===== config.mk =====
export PLATFORM = ihp-sg13g2
export DESIGN_NAME = display_scan_ctrl
export DESIGN_NICKNAME = d
export VERILOG_FILES = /design/src/rtl/display_pkg.sv /design/src/rtl/slot_timer.sv /design/src/rtl/display_scan_ctrl.sv
export SDC_FILE = /design/constraint.sdc
export NUM_CORES = 1
export LEC_CHECK = 0
export ABC_AREA = 1
export BUFFER_PORTS_ARGS = -buffer_cell sg13g2_buf_2
export CAP_MARGIN = 20
export CORE_MARGIN = 20
export CORE_UTILIZATION = 47
export CTS_BUF_LIST = sg13g2_buf_4
export CTS_CLUSTER_DIAMETER = 60
export DETAILED_ROUTE_END_ITERATION = 16
export PLACE_DENSITY = 0.79
export SLEW_MARGIN = 20
export SYNTH_ARGS = -nofsm -noshare
export SYNTH_HDL_FRONTEND = slang
export SYNTH_HIERARCHICAL = 1
export SYNTH_SLANG_ARGS = --single-unit

===== constraint.sdc =====
create_clock -name Clk -period 1.8 [get_ports Clk]
set_input_delay 0.36 -clock Clk [delete_from_list [all_inputs] [get_ports Clk]]
set_output_delay 0.36 -clock Clk [all_outputs]
set_load 0.005 [all_outputs]

===== src/rtl/display_pkg.sv =====
`default_nettype none
// +----------------------------------------------------------------------------+
// | display_pkg : shared constants, scan state type and digit-search helpers   |
// | Revision    : 1.0                                                          |
// +----------------------------------------------------------------------------+
package display_pkg;

    localparam logic [6:0] SEG_OFF = 7'h7F;
    localparam logic [3:0] DIG_OFF = 4'hF;

    typedef enum logic [0:0] {
        ST_BLANK = 1'b0,
        ST_SHOW  = 1'b1
    } scan_state_t;

    // Next set mask bit after idx, wrapping 3->0; idx itself is the last
    // candidate, and an empty mask leaves idx unchanged.
    function automatic logic [1:0] next_set_idx(input logic [3:0] mask,
                                                input logic [1:0] idx);
        logic [1:0] r;
        logic [1:0] j;
        r = idx;
        for (int k = 4; k >= 1; k--) begin
            j = idx + 2'(k);
            if (mask[j]) begin
                r = j;
            end
        end
        return r;
    endfunction

    function automatic logic [1:0] lowest_set_idx(input logic [3:0] mask);
        logic [1:0] r;
        r = 2'd0;
        for (int i = 3; i >= 0; i--) begin
            if (mask[i]) begin
                r = 2'(i);
            end
        end
        return r;
    endfunction

endpackage
`default_nettype wire


===== src/rtl/slot_timer.sv =====
`default_nettype none
// +----------------------------------------------------------------------------+
// | slot_timer : per-slot cycle counter with blank-end and slot-end strobes    |
// | Revision   : 1.0                                                           |
// +----------------------------------------------------------------------------+
module slot_timer #(
    parameter int TICK_DIV  = 50000,
    parameter int BLANK_CYC = 8
)(
    input  logic Clk,
    input  logic Rst,
    input  logic i_clr,
    output logic o_blank_done,
    output logic o_slot_done,
    output logic o_show_first
);

    localparam int            CW          = $clog2(TICK_DIV);
    localparam logic [CW-1:0] c_LAST      = CW'(TICK_DIV - 1);
    localparam logic [CW-1:0] c_BLANK_END = CW'(BLANK_CYC - 1);
    localparam logic [CW-1:0] c_SHOW_1ST  = CW'(BLANK_CYC);

    logic [CW-1:0] r_cnt;

    always_ff @(posedge Clk or negedge Rst) begin
        if (!Rst) begin
            r_cnt <= '0;
        end else if (i_clr || (r_cnt == c_LAST)) begin
            r_cnt <= '0;
        end else begin
            r_cnt <= r_cnt + 1'b1;
        end
    end

    // A pending clear suppresses the strobes so the FSM cannot leave BLANK.
    assign o_blank_done = !i_clr && (r_cnt == c_BLANK_END);
    assign o_slot_done  = !i_clr && (r_cnt == c_LAST);
    assign o_show_first = (r_cnt == c_SHOW_1ST);

endmodule
`default_nettype wire


===== src/rtl/display_scan_ctrl.sv =====
`default_nettype none
// +----------------------------------------------------------------------------+
// | display_scan_ctrl : 4-digit common-anode 7-seg scan with blanking & blink  |
// | Revision          : 1.0                                                    |
// +----------------------------------------------------------------------------+
module display_scan_ctrl
    import display_pkg::*;
#(
    parameter int TICK_DIV     = 50000,
    parameter int BLANK_CYC    = 8,
    parameter int BLINK_FRAMES = 64
)(
    input  logic       Clk,
    input  logic       Rst,
    input  logic       En,
    input  logic [3:0] Dig_Mask,
    input  logic [6:0] Seg0,
    input  logic [6:0] Seg1,
    input  logic [6:0] Seg2,
    input  logic [6:0] Seg3,
    input  logic [3:0] Dp_Mask,
    input  logic       Erro,
    output logic [3:0] SEG_D,
    output logic [6:0] SEGs,
    output logic       SEG_P,
    output logic [1:0] Scan_Idx,
    output logic       Frame_Start
);

    localparam int            BW           = (BLINK_FRAMES > 1) ? $clog2(BLINK_FRAMES) : 1;
    localparam logic [BW-1:0] c_BLINK_LAST = BW'(BLINK_FRAMES - 1);

    scan_state_t r_state;
    scan_state_t w_state_nxt;

    logic [1:0]    r_idx;
    logic [6:0]    r_snap;
    logic          r_dp;
    logic          r_valid;
    logic [BW-1:0] r_bcnt;
    logic          r_phase;

    logic       w_clr;
    logic       w_blank_done;
    logic       w_slot_done;
    logic       w_show_first;
    logic [6:0] w_seg_sel;
    logic [1:0] w_low_idx;
    logic       w_frame;
    logic       w_wrap;
    logic       w_phase_eff;
    logic       w_blink_off;
    logic [3:0] w_seg_d;
    logic [6:0] w_segs;
    logic       w_seg_p;

    // An empty mask parks the scan at the top of BLANK.
    assign w_clr = !En || ((r_state == ST_BLANK) && (Dig_Mask == 4'h0));

    slot_timer #(
        .TICK_DIV  (TICK_DIV),
        .BLANK_CYC (BLANK_CYC)
    ) u_slot_timer (
        .Clk          (Clk),
        .Rst          (Rst),
        .i_clr        (w_clr),
        .o_blank_done (w_blank_done),
        .o_slot_done  (w_slot_done),
        .o_show_first (w_show_first)
    );

    always_ff @(posedge Clk or negedge Rst) begin
        if (!Rst) begin
            r_state <= ST_BLANK;
        end else begin
            r_state <= w_state_nxt;
        end
    end

    always_comb begin
        w_state_nxt = r_state;
        if (!En) begin
            w_state_nxt = ST_BLANK;
        end else begin
            case (r_state)
                ST_BLANK: if (w_blank_done) w_state_nxt = ST_SHOW;
                ST_SHOW:  if (w_slot_done)  w_state_nxt = ST_BLANK;
                default:  w_state_nxt = ST_BLANK;
            endcase
        end
    end

    always_comb begin
        w_seg_sel = Seg0;
        case (r_idx)
            2'd1:    w_seg_sel = Seg1;
            2'd2:    w_seg_sel = Seg2;
            2'd3:    w_seg_sel = Seg3;
            default: w_seg_sel = Seg0;
        endcase
    end

    // The snapshot is taken once per slot so mid-slot source updates never tear.
    always_ff @(posedge Clk or negedge Rst) begin
        if (!Rst) begin
            r_idx   <= 2'd0;
            r_snap  <= SEG_OFF;
            r_dp    <= 1'b0;
            r_valid <= 1'b0;
        end else if (!En) begin
            r_idx   <= lowest_set_idx(Dig_Mask);
            r_valid <= 1'b0;
        end else if ((r_state == ST_SHOW) && w_slot_done) begin
            r_idx   <= next_set_idx(Dig_Mask, r_idx);
        end else if ((r_state == ST_BLANK) && w_blank_done) begin
            r_snap  <= w_seg_sel;
            r_dp    <= Dp_Mask[r_idx];
            r_valid <= Dig_Mask[r_idx];
        end
    end

    assign w_low_idx = lowest_set_idx(Dig_Mask);
    assign w_frame   = En && (r_state == ST_SHOW) && w_show_first && r_valid
                       && Dig_Mask[r_idx] && (r_idx == w_low_idx);
    assign w_wrap    = w_frame && (r_bcnt == c_BLINK_LAST);

    always_ff @(posedge Clk or negedge Rst) begin
        if (!Rst) begin
            r_bcnt  <= '0;
            r_phase <= 1'b1;
        end else if (!En) begin
            r_bcnt  <= r_bcnt;
            r_phase <= r_phase;
        end else if (!Erro) begin
            r_bcnt  <= '0;
            r_phase <= 1'b1;
        end else if (w_wrap) begin
            r_bcnt  <= '0;
            r_phase <= ~r_phase;
        end else if (w_frame) begin
            r_bcnt  <= r_bcnt + 1'b1;
        end
    end

    // Phase flips take effect on the frame's first SHOW cycle, not one later.
    assign w_phase_eff = (Erro && w_wrap) ? ~r_phase : r_phase;
    assign w_blink_off = Erro && !w_phase_eff;

    always_comb begin
        w_seg_d = DIG_OFF;
        w_segs  = SEG_OFF;
        w_seg_p = 1'b1;
        if (En && (r_state == ST_SHOW) && r_valid) begin
            w_seg_d = ~(4'b0001 << r_idx);
            if (!w_blink_off) begin
                w_segs  = r_snap;
                w_seg_p = ~r_dp;
            end
        end
    end

    always_ff @(posedge Clk or negedge Rst) begin
        if (!Rst) begin
            SEG_D       <= DIG_OFF;
            SEGs        <= SEG_OFF;
            SEG_P       <= 1'b1;
            Scan_Idx    <= 2'd0;
            Frame_Start <= 1'b0;
        end else begin
            SEG_D       <= w_seg_d;
            SEGs        <= w_segs;
            SEG_P       <= w_seg_p;
            Scan_Idx    <= r_idx;
            Frame_Start <= w_frame;
        end
    end

endmodule
`default_nettype wire

==> flow_summary.ini, run 1 <==
[route]
vias_per_cell = 5.57
ant_nets = 0
drt_iter0_drc = 115
drc_errors = 0
finalWirelength_mm = 8.54
drt-wirelength-per-cell_um = 21.8
firstDrtPassIters = 4
num_vias = 2185

[floorplan]
die_y_um = 140
fp.dieW_um = 140
core_area_mm2 = 0.00939
ios = 55
tapCellCount = 0
fp-row-count = 25
initial_core_util = 0.497
dieArea_mm2 = 0.0195

[finish]
nets = 428
synthToLayoutAreaGrowth_pct = 15.1
final_area_mm2 = 0.00537
antenna_cells = 0
drive_gt1_frac = 0.235
final-instance-count-excl-fill = 392
n_fill_cell = 534

[sta]
finalHoldViolations = 0
setup_viol = 0
rsz0062_at_grt = false
setup_ws_ns = 0.249
drv_slew = 0
drv_fanout = 0
post-route-period-util = 0.862
timing.fmax_ghz = 0.645
tightest_slew_ns = 0.218
relSlewSlack = 0.913
period_needed_ns = 1.55
skew_ns = 0.00383
tns_ns = 0

[worst_setup_path]
cp.required_ns = 1.91
worstSetupStartpointType = register
critPathArrivalTime_ns = 1.66
cp-end-kind = register
crit_fanout = 7
worstSetupPathType = register to register

[yosys]
synthTopCellsByCount = 50 x dfrbpq_1, 49 x inv_1, 35 x nand2_1
ys_top_cells_by_area = dfrbpq_1 52%, inv_1 5.7%, nand2_1 5.4%, nor2_1 5.1%, nor3_1 4.7%
synth-seq-cells = 50
ys_types = 27
syn_area_mm2 = 0.00467
syn_nets = 351
yosys.area.top_type = dfrbpq_1
ys_seq_area_frac = 0.525
avgSynthCellArea_um2 = 15.0
synth_most_common_cell = dfrbpq_1
synth_flop_cell = dfrbpq_1
netlist_instances = 311
ys_warn_count = 4
synth_top_area_frac = 0.525

[pwr]
ir_worst_vdd_uv = 6570
p_leak_nw = 271
total_power_w = 0.00247
power_density_mw_per_mm2 = 459

[clocking]
clk_pin_slew_ns = 0.05
cts_buffers = 9
h-tree-depth = 3
cts.sinks = 50
post_cts_resized = 0
cts_tree = built
insertion_delay_ns = 0.23
clockBufferDepth = 2
hold_buffers = 0
clk_root_buffer_cell = buf_4
postCtsSetupBuffers = 0

[run_status]
status = finished, final reports clean

[global_routing]
grt_pass1_wl_mm = 14.1
grt_max_degree = 9
grt_pass1_vias = 2297
gr-total-overflow = 0
grt_antenna_before_repair = 0
track_usage = 0.0634

[placed_design]
post-place-ws_ns = 0.143
dp_hpwl_mm = 7.11
post-place-cells = 377
dpl_cell_area_mm2 = 0.00521
io_buffers = 54
place_congestion = 0.525

[worst_hold_path]
hold_path_class = register to register

[run]
maxCapViolations = 0
## path summary, 6_finish.rpt
| check | to | startpoint | cells past startpoint | slack, ns |
|---|---|---|---|---|
| worst max-delay path | r_bcnt[1] | u_slot_timer/r_cnt[5] | 13 | 0.25 |
| worst max register to register | r_bcnt[1] | u_slot_timer/r_cnt[5] | 13 | 0.25 |
| worst min-delay path | SEGs[6] | r_snap[6] | 2 | 0.29 |
| min in group asynchronous | r_state | Rst | 1 | 0.36 |
| max in group asynchronous | u_slot_timer/r_cnt[13] | Rst | 3 | 0.91 |
| worst min register to register | SEGs[6] | r_snap[6] | 2 | 0.29 |
## critical path, cell delays in order (launching register included)
cell      delay (ns)
dfrbpq_1        0.21
nor4_1          0.15
and2_1          0.13
nand3b_1        0.12
nor2_1          0.08
inv_1           0.04
nor3_1          0.10
nand3_1         0.11
nor2_2          0.08
nand2_2         0.11
nand2_2         0.10
buf_1           0.11
nor2_1          0.04
a21oi_1         0.06
## logic make-up after synthesis
| kind of cell | Yosys count | share of synthesized area |
|---|---|---|
| XOR/XNOR | 2 | 0.00622 |
| AND/OR/NAND/NOR | 153 | 0.289 |
| flip-flops | 50 | 0.525 |
| AO/OA/AOI/OAI | 46 | 0.0979 |
| buffers and inverters | 60 | 0.0817 |
## placed cells by master, fill, tap and decap left out
cell type	instances
inv_1	55
buf_2	54
dfrbpq_1	50
nand2_1	35
nor2_1	33
nor3_1	24
o21ai_1	19
buf_1	18
nand3_1	17
a22oi_1	15
nand2_2	12
a21oi_1	9
buf_4	9
nor2b_1	7
inv_2	5
nor2_2	5
nand2b_1	4
nor4_1	4
nor3_2	3
xnor2_1	2
nor2b_2	2
nand4_1	2
a21o_1	2
nand2b_2	2
and2_1	2
a221oi_1	1
nand3b_1	1
## final cells by class
cell class	count	area, um2	area share
timing repair buffer	72	621	0.116
sequential	50	2450	0.456
clock buffer	9	131	0.0243
clock inverter	6	32.7	0.00608
inverter	54	303	0.0564
multi-input combinational	201	1840	0.342
## state kept, by name, indices dropped and copies added, names as in the netlist
signal,count
u_slot_timer/r_cnt,16
SEGs,7
r_snap,7
r_bcnt,6
SEG_D,4
Scan_Idx,2
r_idx,2
Frame_Start,1
SEG_P,1
r_dp,1
r_phase,1
r_state,1
r_valid,1
## routing by layer
layer	wire length [um]	global-route usage	share of wire	vias up
Metal5	0	0	0	-
Metal4	161	0	0.019	0
Metal3	3530	0.0968	0.41	42
Metal2	4840	0.165	0.57	934
Metal1	-	-	-	1209
## metrics by stage
| stage | hold WS (ns) | util |
|---|---|---|
| floorplan | 0.212 | - |
| global route | 0.310 | 0.572 |
| detailed placement | 0.276 | 0.555 |
| CTS | 0.289 | 0.572 |
| global placement | 0.270 | 0.555 |
| finish | 0.289 | 0.572 |
## power by group
group,switching [W],internal (W)
logic,0.000279,0.000165
registers,0.0000356,0.00156
clock network,0.000237,0.000194
Note: power is estimated with default switching activity, not from simulation.
==> run 2, diff against run 1 <==
--- a/config.mk
+++ b/config.mk
@@ -14,6 +14,7 @@
 export CTS_CLUSTER_DIAMETER = 60
 export DETAILED_ROUTE_END_ITERATION = 16
 export PLACE_DENSITY = 0.79
+export RECOVER_POWER = 25
 export SLEW_MARGIN = 20
 export SYNTH_ARGS = -nofsm -noshare
 export SYNTH_HDL_FRONTEND = slang
==> constraint.sdc (replaced) <==
create_clock -name Clk -period 1.8 [get_ports Clk]
set_input_delay 0.18 -clock Clk [delete_from_list [all_inputs] [get_ports Clk]]
set_output_delay 0.18 -clock Clk [all_outputs]
set_load 0.005 [all_outputs]
==> run 2 against run 1 <==
Power is 0.45% lower. Sequential share of layout area stayed put. Die area stayed put. Largest cell class unchanged. Critical endpoint is now r_bcnt[4]. Wire length is 4.7% lower. Via count is 1.1% higher. Clock-buffer cell count stayed put. Utilization stayed put. Sequential cell count stayed put. Worst setup slack worse by 0.068 ns.
==> flow_summary.ini, run 2 (synthesis gave the netlist of run 1 again) <==
[clocking]
insertion_delay_ns = 0.23
clk_pin_slew_ns = 0.05
postCtsSetupBuffers = 0
cts_buffers = 9
cts_tree = built
hold_buffers = 0
cts.sinks = 50
post_cts_resized = 0
clockBufferDepth = 2
clk_root_buffer_cell = buf_4
h-tree-depth = 3

[global_routing]
gr-total-overflow = 0
track_usage = 0.0598
grt_pass1_vias = 2281
grt_max_degree = 9
grt_pass1_wl_mm = 13.2
grt_antenna_before_repair = 0

[finish]
drive_gt1_frac = 0.235
largest_reg_flops = 16
reg_top3 = u_slot_timer/r_cnt x16, SEGs x7, r_snap x7
regMostFlops = u_slot_timer/r_cnt
nets = 428
synthToLayoutAreaGrowth_pct = 15.1
final-instance-count-excl-fill = 392
final_cell_mix = 55 x inv_1, 54 x buf_2, 50 x dfrbpq_1, 35 x nand2_1, 33 x nor2_1
antenna_cells = 0
final_common_cell = inv_1

[placed_design]
place_congestion = 0.524
io_buffers = 54
post-place-cells = 377
dp_hpwl_mm = 6.67

[worst_setup_path]
crit_chain = nor4_1 -> and2_1 -> nand3b_1 -> nor2_1 -> inv_1 -> nor3_1 -> nand3_1 -> nor2_2 -> nand2_2 -> nand2_2 -> buf_1 -> a21oi_1 -> nor2_1
cp-end-kind = register
cp.required_ns = 1.91
critPathSlowestCell = dfrbpq_1
worstSetupStartpointType = register
crit_family = simple AND/OR/NAND/NOR gates
worstSetupPathType = register to register
critPathArrivalTime_ns = 1.73
path_buf_inv = 2
slowest_delay_ns = 0.20
crit_fanout = 7

[route]
route.metal4.wl_um = 201
firstDrtPassIters = 4
finalWirelength_mm = 8.14
drt-wirelength-per-cell_um = 20.8
wl_metal2_mm = 4.60
vias_per_cell = 5.63
num_vias = 2208
drt_iter0_drc = 200
drc_errors = 0
wl_metal3_mm = 3.34
ant_nets = 0

[pwr]
power_switching_w = 0.000540
clkPwrFrac = 0.177
p_leak_nw = 273
p_sw_frac = 0.220
pwr-share-seq = 0.647
ir_worst_vdd_uv = 7000
power_density_mw_per_mm2 = 457
comb_power_share = 0.177
total_power_w = 0.00246
intPower_w = 0.00192

[sta]
tns_ns = 0
drv_fanout = 0
tightest_slew_ns = 0.219
setup_viol = 0
relSlewSlack = 0.913
drv_slew = 0
finalHoldViolations = 0
rsz0062_at_grt = false
skew_ns = 0.00595
post-route-period-util = 0.900
period_needed_ns = 1.62
timing.fmax_ghz = 0.617

[run_status]
status = finished, final reports clean

[floorplan]
ios = 55
tapCellCount = 0
die_y_um = 140
fp-row-count = 25
fp.dieW_um = 140
dieArea_mm2 = 0.0195
core_area_mm2 = 0.00939
initial_core_util = 0.497

[worst_hold_path]
hold_path_class = input pin to register

[run]
maxCapViolations = 0
[run 2: final cells by class]
cell class	instances	area, um2
multi-input combinational	201	1840
inverter	54	303
clock inverter	6	32.7
sequential	50	2450
clock buffer	9	131
fill	522	4020
timing repair buffer	72	621
[run 2: power groups by stage]
stage	clock network [W]	registers, W	logic, W
finish	0.000434	0.00159	0.000434
global route	0.000492	0.00159	0.000487
floorplan	0	0.00160	0.000336
CTS	0.000445	0.00159	0.000434
detailed placement	0	0.00161	0.000432
global placement	0	0.00161	0.000429
[run 2: routing by layer]
metal	track usage	vias up	share of wire
Metal5	0	-	0.00061
Metal1	-	1212	-
Metal4	0	2	0.025
Metal2	0.154	949	0.56
Metal3	0.0925	45	0.41
[run 2: metrics by stage]
step                hold WS (ns)   util  cell area [um2]  setup slack, ns
finish                     0.157  0.572             5370            0.180
global route               0.138  0.572             5370           0.0368
CTS                        0.145  0.572             5370            0.192
detailed placement         0.268  0.555             5210            0.211
global placement           0.259  0.555             5210            0.277
floorplan                  0.212      -             4670            0.459
[run 2: worst paths after layout]
path | endpoint | slack, ns | cells after the start | startpoint
setup / recovery | r_bcnt[4] | 0.18 | 13 | u_slot_timer/r_cnt[4]
hold / removal | r_snap[2] | 0.16 | 4 | Seg0[2]
setup reg to reg | r_bcnt[4] | 0.18 | 13 | u_slot_timer/r_cnt[4]
hold reg to reg | Scan_Idx[0] | 0.28 | 0 | r_idx[0]
max in group asynchronous | u_slot_timer/r_cnt[13] | 1.07 | 3 | Rst
min in group asynchronous | SEGs[4] | 0.22 | 1 | Rst
[run 2: worst reg2reg max path, stage delays in order, from the launching register on]
cell,delay [ns]
dfrbpq_1,0.20
nor4_1,0.17
and2_1,0.14
nand3b_1,0.11
nor2_1,0.08
inv_1,0.04
nor3_1,0.11
nand3_1,0.12
nor2_2,0.09
nand2_2,0.10
nand2_2,0.09
buf_1,0.12
a21oi_1,0.07
nor2_1,0.06
==> run 3, diff against run 2 <==
--- a/config.mk
+++ b/config.mk
@@ -13,7 +13,7 @@
 export CTS_BUF_LIST = sg13g2_buf_4
 export CTS_CLUSTER_DIAMETER = 60
 export DETAILED_ROUTE_END_ITERATION = 16
-export PLACE_DENSITY = 0.79
+export PLACE_DENSITY = 0.71
 export RECOVER_POWER = 25
 export SLEW_MARGIN = 20
 export SYNTH_ARGS = -nofsm -noshare
==> run 3 against run 2 <==
Die area unchanged. Sequential power about the same. Final cell count stayed put. Power is essentially flat. First-iteration DRC count shrank 42%. Wire length up 3.2%. Utilization did not move. Critical path type unchanged. Critical endpoint unchanged. Largest cell class unchanged. Highest routed layer is now Metal4.
==> flow_summary.ini, run 3 (synthesis gave the netlist of run 1 again) <==
[run_status]
status = finished, final reports clean

[sta]
timing.fmax_ghz = 0.619
tns_ns = 0
setup_ws_ns = 0.184
drv_slew = 0
rsz0062_at_grt = false
drv_fanout = 0
period_needed_ns = 1.62
setup_viol = 0
skew_ns = 0.00596
relSlewSlack = 0.911
tightest_slew_ns = 0.224
post-route-period-util = 0.898
finalHoldViolations = 0

[worst_setup_path]
r2r_end = r_bcnt[4]
timing.rr.start = u_slot_timer/r_cnt[5]
worstSetupPathType = register to register
crit_fanout = 6
reg2reg_slack_ns = 0.18
slowest_delay_ns = 0.21
worstSetupStartpointType = register
cp-end-kind = register
crit_chain = nor4_1 -> and2_1 -> nand3b_1 -> nor2_1 -> inv_1 -> nor3_1 -> nand3_1 -> nor2_2 -> nand2_2 -> nand2_2 -> buf_1 -> a21oi_1 -> nor2_1
cp.required_ns = 1.91
critPathArrivalTime_ns = 1.73
critPathSlowestCell = dfrbpq_1
r2r.worst_path.cells = 13

[finish]
n_fill_cell = 543
synthToLayoutAreaGrowth_pct = 15.1
largest_reg_flops = 16
regMostFlops = u_slot_timer/r_cnt
finish.utilization = 0.572
final_cell_mix = 55 x inv_1, 54 x buf_2, 50 x dfrbpq_1, 35 x nand2_1, 33 x nor2_1
drive_gt1_frac = 0.235
final_common_cell = inv_1
final-instance-count-excl-fill = 392
nets = 428
antenna_cells = 0
reg_top3 = u_slot_timer/r_cnt x16, SEGs x7, r_snap x7

[floorplan]
ios = 55
tapCellCount = 0
dieArea_mm2 = 0.0195
initial_core_util = 0.497
die_y_um = 140
fp.dieW_um = 140
fp-row-count = 25
core_area_mm2 = 0.00939

[route]
drt_iter0_drc = 116
vias_per_cell = 5.68
finalWirelength_mm = 8.40
drt-wirelength-per-cell_um = 21.4
firstDrtPassIters = 4
num_vias = 2228
ant_nets = 0
drc_errors = 0

[pwr]
p_leak_nw = 270
power_switching_w = 0.000542
power_density_mw_per_mm2 = 458
p_sw_frac = 0.220
pwr-share-seq = 0.647
comb_power_share = 0.176
clkPwrFrac = 0.177
total_power_w = 0.00246
ir_worst_vdd_uv = 2920
intPower_w = 0.00192

[worst_hold_path]
hold_path_class = input pin to register
hold_path_startpoint = Seg0[2]
holdPathEnd = r_snap[2]
whs_path_depth = 4

[placed_design]
io_buffers = 54
post-place-ws_ns = 0.204
post-place-cells = 377
dp_hpwl_mm = 6.73
place_congestion = 0.554

[clocking]
clockBufferDepth = 2
cts_tree = built
cts_buffers = 9
hold_buffers = 0
post_cts_resized = 0
clk_root_buffer_cell = buf_4
insertion_delay_ns = 0.24
h-tree-depth = 3
clk_pin_slew_ns = 0.05
postCtsSetupBuffers = 0
cts.sinks = 50

[global_routing]
grt_pass1_vias = 2349
gr-total-overflow = 0
track_usage = 0.0616
grt_pass1_wl_mm = 13.4
grt_antenna_before_repair = 0
grt_max_degree = 9

[run]
maxCapViolations = 0
==> run 3: cell counts in the layout (fill, tap and decap cells not counted) <==
No cell type changed its count.
==> run 3: worst max-delay path, delay by kind of cell, from the launching register on <==
kind | cells | cell delay (ns)
simple gates | 10 | 1.02
flops | 1 | 0.21
buf+inv | 2 | 0.19
compound gates | 1 | 0.09
==> run 3: layer usage <==
layer	part of all wire	routed length [um]	track usage
Metal5	0	0	0
Metal4	0.016	131	0
Metal3	0.45	3760	0.0991
Metal2	0.54	4510	0.154
==> run 3: final cells by class <==
cell class,count,area [um2],share of cell area
Clock buffer,9,131,0.0243
Clock inverter,6,32.7,0.00608
Inverter,54,303,0.0564
Multi-Input combinational cell,201,1840,0.342
Sequential cell,50,2450,0.456
Timing Repair Buffer,72,621,0.116
==> run 3: through the flow <==
step	instance area (um2)	hold WS (ns)
detailed placement	5210	0.269
global route	5370	0.133
floorplan	4670	0.212
global placement	5210	0.270
CTS	5370	0.140
finish	5370	0.149
==> run 3: worst max-delay path by stage <==
stage / start / endpoint / slack, ns / cells past startpoint
floorplan: u_slot_timer/r_cnt[4] / r_valid / 0.46 / 9
global placement: u_slot_timer/r_cnt[4] / r_bcnt[2] / 0.29 / 13
detailed placement: u_slot_timer/r_cnt[4] / r_bcnt[4] / 0.20 / 13
CTS: u_slot_timer/r_cnt[5] / r_bcnt[4] / 0.18 / 13
global route: u_slot_timer/r_cnt[4] / r_bcnt[4] / 0.01 / 13
finish: u_slot_timer/r_cnt[5] / r_bcnt[4] / 0.18 / 13
==> run 3: power by group through the flow <==
stage / combinational (W) / clock [W] / sequential (W)
4_1_cts: 0.000431 / 0.000449 / 0.00159
3_5_place_dp: 0.000430 / 0 / 0.00161
2_1_floorplan: 0.000336 / 0 / 0.00160
6_report: 0.000433 / 0.000435 / 0.00159
5_1_grt: 0.000486 / 0.000488 / 0.00159
3_3_place_gp: 0.000426 / 0 / 0.00161
